[src/rtl/mouse_pkg.sv]
// Shared PS/2 mouse definitions: master FSM state encoding and
// command/response byte constants used by the mouse master sequencer.
package mouse_pkg;

  typedef enum logic [3:0] {
    S_INIT_WAIT     = 4'd0,
    S_SEND_RST      = 4'd1,
    S_WAIT_SENT_RST = 4'd2,
    S_WAIT_ACK1     = 4'd3,
    S_WAIT_BAT      = 4'd4,
    S_WAIT_ID       = 4'd5,
    S_SEND_EN       = 4'd6,
    S_WAIT_SENT_EN  = 4'd7,
    S_WAIT_ACK2     = 4'd8,
    S_RD_STATUS     = 4'd9,
    S_RD_DX         = 4'd10,
    S_RD_DY         = 4'd11,
    S_INTERRUPT     = 4'd12
  } state_t;

  localparam logic [7:0] CMD_RESET  = 8'hFF;
  localparam logic [7:0] CMD_ENABLE = 8'hF4;
  localparam logic [7:0] RSP_ACK    = 8'hFA;
  localparam logic [7:0] RSP_BAT_OK = 8'hAA;
  localparam logic [7:0] RSP_ID     = 8'h00;
  localparam int STATUS_SYNC_BIT    = 3;

endpackage

[src/rtl/mouse_master_sm.sv]
// PS/2 mouse master sequencer: power-up handshake (FF / FA AA 00 / F4 / FA)
// then 3-byte stream packets latched into MOUSE_STATUS/DX/DY.
// Ports: CLK, RESET (async, high); SEND_BYTE/BYTE_TO_SEND/BYTE_SENT to
// transmitter; READ_ENABLE/BYTE_READ/BYTE_ERROR_CODE/BYTE_READY from
// receiver; MOUSE_* packet outputs, SEND_INTERRUPT pulse, MASTER_STATE.
module mouse_master_sm #(
  parameter int unsigned INIT_WAIT_CYCLES    = 5_000_000,
  parameter int unsigned BYTE_TIMEOUT_CYCLES = 20_000_000
) (
  input  logic       CLK,
  input  logic       RESET,
  output logic       SEND_BYTE,
  output logic [7:0] BYTE_TO_SEND,
  input  logic       BYTE_SENT,
  output logic       READ_ENABLE,
  input  logic [7:0] BYTE_READ,
  input  logic [1:0] BYTE_ERROR_CODE,
  input  logic       BYTE_READY,
  output logic [7:0] MOUSE_STATUS,
  output logic [7:0] MOUSE_DX,
  output logic [7:0] MOUSE_DY,
  output logic       SEND_INTERRUPT,
  output logic [3:0] MASTER_STATE
);
  import mouse_pkg::*;

  localparam logic [31:0] INIT_LAST = 32'(INIT_WAIT_CYCLES - 1);
  localparam logic [31:0] TO_LAST   = 32'(BYTE_TIMEOUT_CYCLES - 1);

  state_t      state;
  state_t      next;
  logic [31:0] cnt;
  logic [7:0]  sh_status;
  logic [7:0]  sh_dx;
  logic [7:0]  sh_dy;
  logic        irq_pend;
  logic        timeout;
  logic        good;

  assign MASTER_STATE = state;

  // Init-phase byte check: any receiver error or wrong value restarts.
  function automatic state_t chk_rsp(
    input logic [7:0] exp,
    input state_t     ok_state
  );
    if (good && BYTE_READ == exp) return ok_state;
    return S_INIT_WAIT;
  endfunction

  always_comb begin
    next    = state;
    timeout = (cnt >= TO_LAST);
    good    = (BYTE_ERROR_CODE == 2'b00);
    unique case (state)
      S_INIT_WAIT:
        if (cnt >= INIT_LAST) next = S_SEND_RST;
      S_SEND_RST:
        next = S_WAIT_SENT_RST;
      S_WAIT_SENT_RST:
        if (BYTE_SENT)    next = S_WAIT_ACK1;
        else if (timeout) next = S_INIT_WAIT;
      S_WAIT_ACK1:
        if (BYTE_READY)   next = chk_rsp(RSP_ACK, S_WAIT_BAT);
        else if (timeout) next = S_INIT_WAIT;
      S_WAIT_BAT:
        if (BYTE_READY)   next = chk_rsp(RSP_BAT_OK, S_WAIT_ID);
        else if (timeout) next = S_INIT_WAIT;
      S_WAIT_ID:
        if (BYTE_READY)   next = chk_rsp(RSP_ID, S_SEND_EN);
        else if (timeout) next = S_INIT_WAIT;
      S_SEND_EN:
        next = S_WAIT_SENT_EN;
      S_WAIT_SENT_EN:
        if (BYTE_SENT)    next = S_WAIT_ACK2;
        else if (timeout) next = S_INIT_WAIT;
      S_WAIT_ACK2:
        if (BYTE_READY)   next = chk_rsp(RSP_ACK, S_RD_STATUS);
        else if (timeout) next = S_INIT_WAIT;
      // Only a clean byte with the sync bit set starts a packet.
      S_RD_STATUS:
        if (BYTE_READY && good && BYTE_READ[STATUS_SYNC_BIT])
          next = S_RD_DX;
      S_RD_DX:
        if (BYTE_READY)   next = good ? S_RD_DY : S_RD_STATUS;
        else if (timeout) next = S_RD_STATUS;
      S_RD_DY:
        if (BYTE_READY)   next = good ? S_INTERRUPT : S_RD_STATUS;
        else if (timeout) next = S_RD_STATUS;
      S_INTERRUPT:
        next = S_RD_STATUS;
      default:
        next = S_INIT_WAIT;
    endcase
  end

  // Send/enable outputs decode the next state so they line up with
  // the state they belong to while still coming straight from flops.
  always_ff @(posedge CLK or posedge RESET) begin
    if (RESET) begin
      state          <= S_INIT_WAIT;
      cnt            <= '0;
      SEND_BYTE      <= 1'b0;
      BYTE_TO_SEND   <= '0;
      READ_ENABLE    <= 1'b0;
      sh_status      <= '0;
      sh_dx          <= '0;
      sh_dy          <= '0;
      MOUSE_STATUS   <= '0;
      MOUSE_DX       <= '0;
      MOUSE_DY       <= '0;
      irq_pend       <= 1'b0;
      SEND_INTERRUPT <= 1'b0;
    end else begin
      state <= next;
      cnt   <= (next != state) ? '0 : cnt + 32'd1;

      SEND_BYTE <= (next == S_SEND_RST) || (next == S_SEND_EN);
      if (next == S_SEND_RST)
        BYTE_TO_SEND <= CMD_RESET;
      else if (next == S_SEND_EN)
        BYTE_TO_SEND <= CMD_ENABLE;

      READ_ENABLE <= !(next inside {S_INIT_WAIT, S_SEND_RST, S_SEND_EN});

      if (state == S_RD_STATUS && next == S_RD_DX) sh_status <= BYTE_READ;
      if (state == S_RD_DX && next == S_RD_DY)     sh_dx     <= BYTE_READ;
      if (state == S_RD_DY && next == S_INTERRUPT) sh_dy     <= BYTE_READ;

      // One atomic 24-bit update, interrupt one cycle behind it.
      if (state == S_INTERRUPT) begin
        MOUSE_STATUS <= sh_status;
        MOUSE_DX     <= sh_dx;
        MOUSE_DY     <= sh_dy;
      end
      irq_pend       <= (state == S_INTERRUPT);
      SEND_INTERRUPT <= irq_pend;
    end
  end

endmodule

[config.mk]
export PLATFORM = asap7
export DESIGN_NAME = mouse_master_sm
export DESIGN_NICKNAME = d
export VERILOG_FILES = /design/src/rtl/mouse_pkg.sv /design/src/rtl/mouse_master_sm.sv
export SDC_FILE = /design/constraint.sdc
export NUM_CORES = 1
export LEC_CHECK = 0
export BUFFER_PORTS_ARGS = -buffer_cell BUFx2_ASAP7_75t_R
export CAP_MARGIN = 5
export CORE_AREA = 1.5 1.5 16.5 16.7
export CORNER = BC
export CTS_CLUSTER_SIZE = 28
export DETAILED_ROUTE_END_ITERATION = 10
export DIE_AREA = 0 0 18 18.2
export SLEW_MARGIN = 20
export SYNTH_ARGS = -nofsm -noshare
export SYNTH_HDL_FRONTEND = slang
export SYNTH_SLANG_ARGS = --single-unit
[constraint.sdc]
# times in ps, capacitances in fF
create_clock -name CLK -period 310 [get_ports CLK]
set_clock_uncertainty 5 [all_clocks]
set_input_delay 46.5 -clock CLK [delete_from_list [all_inputs] [get_ports CLK]]
set_output_delay 46.5 -clock CLK [all_outputs]
set_load 0.5 [all_outputs]
# After elaboration in Yosys (flattened, before gate mapping)
# Cells that the tools add are included.
# classes
eq_ne,20
magnitude_cmp,2
n_reduce_logical,16
muxes,36
add_sub_neg,1
# op_table
operator,n
two-way mux 4 bit,20
one-hot mux 4 bit (13 select lines),1
adder 32 x 1 -> 32 bit (second input constant),1
equality test 4 bit (second input constant),8
>= comparator 32 x 23 -> 1 bit (second input constant),1
>= comparator 32 x 25 -> 1 bit (second input constant),1
two-way mux 32 bit,1
equality test 4 x 3 -> 1 bit (second input constant),5
equality test 8 bit (second input constant),2
two-way mux 8 bit,2
two-way mux 1 bit,10
equality test 4 x 1 -> 1 bit (second input constant),2
equality test 4 x 2 -> 1 bit (second input constant),2
logical AND 1 bit,8
zero test 4 bit,2
zero test 8 bit,1
!= test 4 bit,1
two-way mux 3 bit,1
nonzero test 3 bit,1
zero test 2 bit,1
two-way mux 2 bit,1
nonzero test 2 bit,1
zero test 1 bit,1
logical OR 1 bit,1
# totals
inputBits,14
wordCells,88
regBits,96

# Logic depth before layout (Yosys ltp)
# Gate-level depths: netlist (run 1).
# depth
depth_word,11
depth_mapped,10

# Worst setup path before layout (run 1)
# OpenSTA, ideal clock, no wires.
# synth_path
kind,flip-flop to flip-flop
from,reg cnt[0]
to,reg cnt[28]
slack_ps,-2.1
period_less_slack_ps,312.1
setup_ps,14.9
t_required_ps,290.1
path_buffers,1
arrival_ps,292.2
stages_incl_launch_ff,9
path_cell_list,DFFASRHQNx1 > OR4x2 > OR4x1 > BUFx6f > OR4x2 > OR4x2 > OR3x1 > XOR2x2 > AND4x2
# synth_between
elab_chain_len,6
elab_cells_between_ends,17
classes_between,add/sub (1); order compare (2); eq/ne (1); mux (13)
# synth_lines
item,line_no,rtl
start: declaration,mouse_master_sm.sv:32,logic [31:0] cnt;
start signal: assignment,mouse_master_sm.sv:116,cnt <= (next != state) ? '0 : cnt + 32'd1;
>= comparator 32 x 25 -> 1 bit,mouse_master_sm.sv:53,timeout = (cnt >= TO_LAST);
"two-way mux 4 bit, on equally long branches",n/a,
"two-way mux 4 bit, or another cell as far along",mouse_master_sm.sv:88,if (BYTE_READY) next = good ? S_INTERRUPT : S_RD_STATUS;
one-hot mux 4 bit (13 select lines),mouse_master_sm.sv:55,unique case (state)
!= test 4 bit,mouse_master_sm.sv:116,
two-way mux 32 bit *,mouse_master_sm.sv:116,
# Mark *: on every way between the ends. The rest lies on a longest branch, timed or not.
# A chain may end at the register's enable or synchronous reset.

# Worst setup path after layout (run 1)
# layout_path
from,reg cnt[6]
to,reg cnt[28]
# The elaborated chain is that of the path after synthesis.

==> results of run 1 <==
==> worst max-delay path by stage <==
stage | slack (ps) | endpoint | depth (start not counted) | startpoint
finish | 9 | cnt[28] | 7 | cnt[6]
global route | 4 | cnt[28] | 7 | cnt[6]
CTS | 9 | cnt[22] | 7 | cnt[6]
detailed placement | 13 | cnt[22] | 7 | cnt[6]
global placement | 16 | cnt[28] | 7 | cnt[6]
floorplan | -1 | cnt[28] | 8 | cnt[0]
==> metrics by stage <==
step	instance area, um^2	instances	utilization	TNS [ps]
after global placement	81.3	714	0.366	0
after CTS	83.3	730	0.375	0
after floorplan	74.7	565	-	-1.14
after detailed placement	81.3	714	0.366	0
final	83.4	730	0.375	0
after global routing	83.4	730	0.375	0
==> power groups by stage <==
stage          combinational, W  clock (W)  sequential (W)
2_1_floorplan          0.000348          0        0.000440
3_3_place_gp           0.000407          0        0.000442
3_5_place_dp           0.000409          0        0.000443
4_1_cts                0.000411   0.000291        0.000432
5_1_grt                0.000434   0.000303        0.000436
6_report               0.000414   0.000287        0.000432
==> sequential cells by signal, indices dropped and copies added, names as in the netlist, 2 cells and up <==
register / count
MASTER_STATE: 4
sh_status: 8
BYTE_TO_SEND: 2
MOUSE_STATUS: 8
sh_dx: 8
MOUSE_DX: 8
cnt: 32
MOUSE_DY: 8
sh_dy: 8
==> placed cells by master (no fill, tap or decap), drive strengths merged, types with 8 or more instances in the layout <==
| cell type | synthesis | layout |
|---|---|---|
| OAI21 | 11 | 11 |
| BUF | 38 | 88 |
| AND5 | 16 | 16 |
| DFFASRHQN | 90 | 90 |
| INV | 43 | 47 |
| OR5 | 8 | 8 |
| NAND2 | 64 | 64 |
| XOR2 | 16 | 16 |
| OA211 | 9 | 9 |
| AND4 | 25 | 25 |
| OR3 | 21 | 21 |
| OR2 | 12 | 12 |
| AND3 | 11 | 11 |
| OA21 | 52 | 52 |
| OR4 | 14 | 14 |
| TIEHI | 1 | 90 |
| AND2 | 12 | 12 |
| AO21 | 11 | 11 |
==> cell families after synthesis <==
logic type / share of synthesized area
simple gates: 0.265
xor+xnor: 0.0385
flops: 0.482
compound gates: 0.146
buf+inv: 0.0675
other cells: 0.000618
==> timing repair <==
action / in CTS / in global routing
gates resized for setup: 0 / 1
hold endpoints to repair: 0 / 0
endpoints found under the setup margin: 0 / 2
==> worst max-delay path: cells and delay by family, from the launching register on <==
kind             cells  cell delay [ps]
XOR/XNOR             1               25
flip-flops           1               53
AND/OR/NAND/NOR      6              202
==> routing by layer <==
| layer | share of wire | track usage | up-vias |
|---|---|---|---|
| M1 | - | - | 1841 |
| M2 | 0.41 | 0.121 | 2752 |
| M3 | 0.49 | 0.103 | 257 |
| M4 | 0.078 | 0.0126 | 38 |
| M5 | 0.026 | 0.0153 | 0 |
| M6 | 0 | 0 | 0 |
| M7 | 0 | 0 | - |
==> cell type report <==
type | count | area [um^2] | area share
well taps | 110 | 3.21 | 0.0385
clock inverters | 5 | 0.729 | 0.00874
inverters | 43 | 1.91 | 0.0229
tie cells | 90 | 3.94 | 0.0472
clock buffers | 11 | 1.33 | 0.0159
flip-flops and latches | 90 | 34.1 | 0.409
multi-input cells | 304 | 31.9 | 0.383
repair buffers | 77 | 6.21 | 0.0745
==> run_results.csv, run 1 <==
group,metric,value,unit
timing,slew_viol_final,0,
clock_network,clk_latency,50,ps
yosys,ys_ff_latch,90,
clock_network,htreeDepth,3,
timing,setup_ws,9.13,ps
clock_network,clock_path_buffers,2,
routing,wl_per_cell,1.90,um
place,gp_congestion,0.549,
yosys,yosys-top-cells-area,"DFFASRHQNx1 48%, NAND2x1 7.9%, OA21x2 7.5%",
yosys,syn_area_per_cell,0.149,um^2
critical_path,path_class,"flip-flop to flip-flop",
final_layout,drive_gt1_frac,0.339,
yosys,ys.flop_type,"DFFASRHQNx1",
routing,drt-initial-drc-count,150,
floorplanning,dieArea,328,um^2
critical_path,cp_common_cell,"OR4x2",
yosys,synth_most_common_cell,"DFFASRHQNx1",
floorplanning,start_util,0.319,
critical_path,slowest_delay,53,ps
final_layout,fin_nets,629,
clock_network,cts_root_buffer,"BUFx4",
routing,dr_wl_m4,108,um
power,switchingPower,0.000437,W
timing,hold_violations,0,
routing,drc,0,
timing,max_freq,3.32,GHz
global_routing,grt_pass1_vias,4485,
yosys,synth.largest_area_cell,"DFFASRHQNx1",
critical_path,r2r_end,"cnt[28]",
yosys,synthTopCellsByCount,"90 x DFFASRHQNx1, 64 x NAND2x1, 52 x OA21x2",
routing,ant_nets,0,
hold_path,hold_end,"sh_dx[4]",
power,p_int,0.000695,W
yosys,yosys.area.top_type_share,0.482,
yosys,synth.distinct_cells,36,
yosys,synth_cells,476,
critical_path,worstSetupEndpointType,"flip-flop",
yosys,syn_area,70.8,um^2
final_layout,nFillCells,1073,
floorplanning,core,222,um^2
power,leakagePower,44.3,nW
clock_network,cts_tree,"done",
power,finalPower,0.00113,W
clock_network,clkSinkCount,90,
clock_network,cts-hold-fix-buffers,0,
place,io_buffers,52,
critical_path,rrSetupSlack,9,ps
run,maxCapViolCount,0,
critical_path,cp_cell_sequence,"OR4x2 -> OR4x1 -> OR4x2 -> OR4x2 -> OR3x1 -> XOR2x2 -> AND4x2",
floorplanning,die_width,18,um
critical_path,r2r-start,"cnt[6]",
floorplanning,rows,55,
timing,rsz0062_at_grt,"no",
routing,firstDrtPassIters,4,
place,post-place-ws,12.8,ps
timing,period_share,0.971,
hold_path,min_path_type,"input pin to flip-flop",
final_layout,syn_to_final_growth,17.7,%
power,p_per_area,13600,nW/um^2
clock_network,cts_made_buffers,9,
routing,vias,4888,
routing,totalWireLength,1.39,mm
floorplanning,io_pins,53,
hold_path,hold_depth,2,
critical_path,crit_arrival,332,ps
clock_network,clk_pin_slew,24,ps
power,clock_power_share,0.253,
final_layout,num_antenna_cells,0,
power,p_seq_frac,0.382,
routing,vias_per_cell,6.70,
clock_network,post-cts-setup-buffers,0,
critical_path,r2r.worst_path.cells,7,
critical_path,crit_fanout,7,
timing,setup-violations-final,0,
timing,holdWs,9.57,ps
critical_path,worst_setup_path_start_kind,"flip-flop",
power,peakVddDrop,3540,uV
routing,wl_m3,679,um
global_routing,track_usage,0.0517,
yosys,yosysSeqAreaShare,0.482,
global_routing,grt_max_degree,41,
hold_path,min_from,"BYTE_READ[4]",
critical_path,cp.required,341,ps
yosys,synth_warnings,1,
global_routing,grt_pass1_wl,2.21,mm
global_routing,grt_overflow,0,
critical_path,crit_slowest_cell,"DFFASRHQNx1",
run_status,status,"finished, final reports clean",
timing,fin_crit,301,ps
place,dpl.hpwl,1.01,mm
timing,tightestPinTransition,122,ps
power,combPwrFrac,0.365,
power,sw_frac_of_total,0.386,
routing,wl_m2,561,um
floorplanning,die_y,18.2,um
yosys,async_reset_ff_frac,1.00,
timing,maxSlewHeadroom,0.619,
Note: power is estimated with default switching activity, not from simulation.
==> run 2, diff against run 1 <==
ABC_AREA = 1   (was default)
CORE_AREA = 1.5 1.5 17.8 18   (was 1.5 1.5 16.5 16.7)
DIE_AREA = 0 0 19.3 19.5   (was 0 0 18 18.2)
==> run 2 against run 1 <==
Against the previous run:
- sequential share of layout area down 5.9 points
- first-iteration DRC count is 35% lower
- flip-flop and latch count stayed put
- clock power increased by 6%
- design area up 17%
- largest cell class is now multi-input combinational cells
==> run_results.csv, run 2 <==
group,metric,value,unit
run_status,status,"finished, final reports clean",
power,leakagePower,51.9,nW
yosys,synth_compound_area_frac,0.112,
routing,ant_nets,0,
clock_network,htreeDepth,3,
yosys,ys.flop_type,"DFFASRHQNx1",
place,gp_congestion,0.546,
final_layout,syn_to_final_growth,16.2,%
yosys,syn_area_per_cell,0.150,um^2
routing,wl_per_cell,1.73,um
yosys,synth.distinct_cells,36,
timing,setup_ws,14.3,ps
routing,firstDrtPassIters,4,
global_routing,track_usage,0.0481,
yosys,async_reset_ff_frac,1.00,
critical_path,crit_arrival,327,ps
timing,slew_viol_final,0,
floorplanning,core,263,um^2
place,place_area,94.6,um^2
routing,vias_per_cell,5.90,
yosys,synthTopCellsByCount,"90 x DFFASRHQNx1, 80 x INVx1, 71 x NOR2x1",
final_layout,final_area,97.4,um^2
power,p_per_area,11300,nW/um^2
yosys,synth_cells,558,
timing,period_share,0.954,
yosys,synth_warnings,1,
yosys,synth_comb_area_leader,"simple AND/OR/NAND/NOR gates",
timing,hold_violations,0,
yosys,yosysSeqAreaShare,0.407,
global_routing,grt_pass1_vias,4726,
floorplanning,dieArea,376,um^2
timing,setup_tns,0,ps
clock_network,clk_latency,50,ps
final_layout,regMostFlops,"cnt",
timing,setup-violations-final,0,
routing,drc,0,
clock_network,clkSinkCount,90,
clock_network,clock_path_buffers,2,
final_layout,largest_reg_flops,32,
place,dpl.hpwl,1.08,mm
timing,maxSlewHeadroom,0.624,
global_routing,grt_pass1_wl,2.37,mm
timing,tightestPinTransition,120,ps
final_layout,final_cell_mix,"90 x DFFASRHQNx1, 90 x TIEHIx1, 79 x INVx1",
critical_path,worstSetupEndpointType,"flip-flop",
critical_path,crit_fanout,21,
floorplanning,die_y,19.5,um
clock_network,cts_root_buffer,"BUFx4",
clock_network,cts-hold-fix-buffers,0,
critical_path,cp.required,341,ps
yosys,synthAdderAreaFrac,0,
floorplanning,rows,60,
final_layout,finalNonFillerCells,831,
final_layout,fin_nets,720,
routing,totalWireLength,1.44,mm
global_routing,grt_max_degree,71,
timing,max_freq,3.38,GHz
floorplanning,io_pins,53,
place,place_inst,813,
timing,rsz0062_at_grt,"no",
place,io_buffers,52,
floorplanning,start_util,0.318,
yosys,synth_most_common_cell,"DFFASRHQNx1",
yosys,yosys-top-cells-area,"DFFASRHQNx1 41%, NOR3x2 10%, NOR2x1 7.4%",
routing,vias,4902,
clock_network,cts_made_buffers,9,
run,maxCapViolCount,0,
hold_path,min_path_type,"input pin to async pin",
clock_network,cts_tree,"done",
yosys,synth_xor_area_frac,0.0499,
final_layout,drive_gt1_frac,0.290,
yosys,ys_ff_latch,90,
critical_path,path_class,"flip-flop to flip-flop",
routing,drt-initial-drc-count,97,
final_layout,num_antenna_cells,0,
floorplanning,die_width,19.3,um
power,peakVddDrop,6370,uV
yosys,synth.largest_area_cell,"DFFASRHQNx1",
clock_network,clk_pin_slew,23,ps
yosys,yosys.area.top_type_share,0.407,
power,finalPower,0.00110,W
yosys,syn_area,83.8,um^2
global_routing,grt_overflow,0,
place,post-place-ws,17.7,ps
critical_path,worst_setup_path_start_kind,"flip-flop",
timing,fin_crit,296,ps
yosys,synth-simple-area-share,0.344,
run 2: cell count changes after synthesis, moves of 12 or more:
| cell | previous run | this run |
|---|---|---|
| AND5x1 | 16 | 1 |
| BUFx2 | 34 | 14 |
| INVx1 | 42 | 80 |
| OR3x1 | 18 | 0 |
| NOR2x1 | 4 | 71 |
| AND4x1 | 24 | 6 |
| OA21x2 | 52 | 14 |
| AO21x1 | 11 | 43 |
| NAND2x2 | 0 | 12 |
| NOR3x2 | 0 | 30 |
| AOI21x1 | 2 | 14 |
run 2: area by class of cell:
cell class	instances	area, um^2
fillers	1278	166
clock buffers	11	1.39
clock inverters	5	1.20
repair buffers	75	6.50
flip-flops and latches	90	34.1
multi-input cells	352	42.5
tie cells	90	3.94
well taps	120	3.50
inverters	88	4.26
run 2: path summary, 6_finish.rpt:
kind | from | to | slack (ps) | cells after the start
worst min-delay path | RESET | BYTE_TO_SEND[6] | 2 | 2
max in group asynchronous | RESET | cnt[19] | 216 | 3
min in group CLK | BYTE_READ[7] | sh_dy[7] | 6 | 2
worst max-delay path | cnt[13] | cnt[22] | 14 | 13
worst min register to register | irq_pend | SEND_INTERRUPT | 27 | 1
worst max register to register | cnt[13] | cnt[22] | 14 | 13
run 2: logic make-up after synthesis:
family                    count (synthesis)
and+or+nand+nor                         233
other                                     1
AOI/OAI and AO/OA                        93
xor gates and xnor gates                 26
buffers and inverters                   115
DFF                                      90
run 2: worst max-delay path: stages (launching register included):
cell and delay, ps:
DFFASRHQNx1 65, INVx3 14, NAND2x2 9, NOR2x2 11, NAND2x2 8, INVx1 8
AOI21x1 8, OAI21x1 26, NOR2x1 12, AO21x1 19, AOI21x1 14, AOI21x1 17
BUFx24 27, NOR3x2 13
run 2: timing repair:
action | in CTS | in global routing
setup endpoints to repair | 0 | 4
setup buffers | 0 | 2
resized for setup | 0 | 0
run 2: routing by layer:
metal	vias to the layer above	global-route usage	routed length (um)
M5	0	0.0180	57
M2	2778	0.120	636
M6	0	0	0
M4	47	0.0132	93
M7	-	0	0
M3	158	0.0864	648
M1	1919	-	-
run 2: power breakdown:
group          switching [W]  total, W  internal, W
Clock               0.000176  0.000305     0.000129
Sequential         0.0000166  0.000319     0.000302
Combinational       0.000334  0.000480     0.000146
run 2: metrics by stage:
step / util / hold slack (ps)
floorplan: - / 25.8
global placement: 0.359 / 26.1
detailed placement: 0.359 / 26.3
CTS: 0.369 / 0.963
global route: 0.370 / 0.127
finish: 0.370 / 2.00
==> run 3, diff against run 2 <==
PLACE_DENSITY_LB_ADDON = 0.15   (was default)
==> run 3 against run 2 <==
Against the previous run:
- register-to-register slack hardly changed
- setup slack better by 0.41 ps
- design area is 0.75% lower
- largest cell class unchanged
==> run_results.csv, run 3 (synthesis gave the netlist of run 2 again) <==
group,metric,value,unit
place,io_buffers,52,
global_routing,grt_max_degree,40,
floorplanning,die_width,19.3,um
clock_network,htreeDepth,3,
critical_path,crit_fanout,13,
critical_path,crit_arrival,328,ps
routing,totalWireLength,1.55,mm
routing,vias_per_cell,5.92,
place,post-place-ws,17.1,ps
place,dpl.hpwl,1.17,mm
timing,maxSlewHeadroom,0.716,
clock_network,cts_made_buffers,9,
clock_network,post-cts-setup-buffers,0,
floorplanning,start_util,0.318,
timing,period_share,0.952,
power,p_per_area,11000,nW/um^2
critical_path,rrSetupSlack,15,ps
place,gp_congestion,0.524,
timing,tightestPinTransition,90.8,ps
routing,drt-initial-drc-count,133,
run,maxCapViolCount,0,
critical_path,cp_cell_sequence,"INVx4 -> NAND2x2 -> NOR2x1 -> AND2x2 -> AOI21x1 -> NAND2x1 -> NOR2x1 -> OAI21x1 -> XOR2x1 -> AOI21x1 -> NAND2x2 -> BUFx6f -> NOR3x2",
floorplanning,core,263,um^2
clock_network,cts_resized,0,
final_layout,fin_nets,715,
final_layout,nFillCells,1267,
clock_network,clkSinkCount,90,
routing,dr_wl_m4,86,um
clock_network,clk_latency,52,ps
final_layout,drive_gt1_frac,0.285,
floorplanning,rows,60,
clock_network,cts_root_buffer,"BUFx4",
routing,drc,0,
hold_path,min_path_type,"input pin to flip-flop",
critical_path,path_class,"flip-flop to flip-flop",
routing,vias,4894,
routing,ant_nets,0,
place,place_inst,809,
final_layout,syn_to_final_growth,15.3,%
timing,setup_tns,0,ps
timing,rsz0062_at_grt,"no",
power,leakagePower,50.5,nW
timing,slew_viol_final,0,
global_routing,grt_pass1_vias,4810,
routing,wl_per_cell,1.87,um
global_routing,track_usage,0.0509,
clock_network,cts-hold-fix-buffers,0,
critical_path,worst_setup_path_start_kind,"flip-flop",
critical_path,slowest_delay,65,ps
timing,setup-violations-final,0,
final_layout,largest_reg_flops,32,
global_routing,grt_overflow,0,
timing,max_freq,3.39,GHz
timing,hold_violations,0,
clock_network,cts_tree,"done",
final_layout,num_antenna_cells,0,
timing,fin_crit,295,ps
routing,highest_layer,"M5",
run_status,status,"finished, final reports clean",
final_layout,regMostFlops,"cnt",
routing,firstDrtPassIters,4,
floorplanning,die_y,19.5,um
clock_network,clk_pin_slew,25,ps
final_layout,final_cell_mix,"90 x DFFASRHQNx1, 90 x TIEHIx1, 79 x INVx1",
global_routing,grt_pass1_wl,2.48,mm
routing,wl_m2,654,um
routing,wl_m3,779,um
floorplanning,dieArea,376,um^2
clock_network,clock_path_buffers,2,
power,peakVddDrop,4830,uV
timing,setup_ws,14.7,ps
critical_path,crit_slowest_cell,"DFFASRHQNx1",
floorplanning,io_pins,53,
critical_path,worstSetupEndpointType,"flip-flop",
final_layout,finalNonFillerCells,826,
critical_path,cp.required,342,ps
==> run 3: cell count changes in the layout (fill, tap and decap cells not counted) <==
cell	change
BUFx12	-2
INVx4	+1
CKINVDCx5p33	-1
BUFx3	-5
BUFx24	-1
CKINVDCx6p67	+2
BUFx6f	+1
==> run 3: final timing paths <==
| path | cells after the start | startpoint | endpoint |
|---|---|---|---|
| hold / removal | 2 | BYTE_READ[7] | sh_dy[7] |
| setup reg to reg | 13 | MASTER_STATE[2] | cnt[20] |
| hold reg to reg | 1 | irq_pend | SEND_INTERRUPT |
| max in group asynchronous | 3 | RESET | cnt[9] |
| setup / recovery | 13 | MASTER_STATE[2] | cnt[20] |
| min in group asynchronous | 2 | RESET | MOUSE_DY[3] |
==> run 3: worst max-delay path: cells and delay by family (launching register included) <==
family | cells | cell delay [ps]
buf+inv | 2 | 39
simple gates | 7 | 93
flops | 1 | 65
xor+xnor | 1 | 22
compound gates | 3 | 39
==> run 3: per-layer routing <==
layer / vias to the layer above / global-route usage
M1: 1910 / -
M6: 0 / 0
M4: 36 / 0.0149
M5: 0 / 0.0118
M3: 150 / 0.102
M2: 2798 / 0.120
M7: - / 0
==> run 3: layout make-up <==
type / instances / area (um^2) / area share
Sequential cell: 90 / 34.1 / 0.353
Tie cell: 90 / 3.94 / 0.0407
Inverter: 88 / 4.26 / 0.0441
Clock inverter: 7 / 1.66 / 0.0172
Multi-Input combinational cell: 352 / 42.5 / 0.439
Tap cell: 120 / 3.50 / 0.0362
Timing Repair Buffer: 70 / 5.77 / 0.0597
Clock buffer: 9 / 0.919 / 0.00951
==> run 3: power by group <==
group	total (W)	internal [W]	switching, W	leakage (nW)
clock network	0.000281	0.0000930	0.000188	1.35
logic	0.000461	0.000128	0.000333	39.5
registers	0.000321	0.000302	0.0000188	9.65
==> run 3: through the flow <==
stage                     utilization  area (um^2)  hold WS (ps)  total power, W
final                           0.367         96.6          5.04         0.00106
after global routing            0.367         96.6          1.91         0.00111
after CTS                       0.367         96.5          3.41         0.00107
after detailed placement        0.357         94.0          26.5        0.000793
after global placement          0.357         94.0          25.9        0.000789
after floorplan                     -         87.7          25.8        0.000785
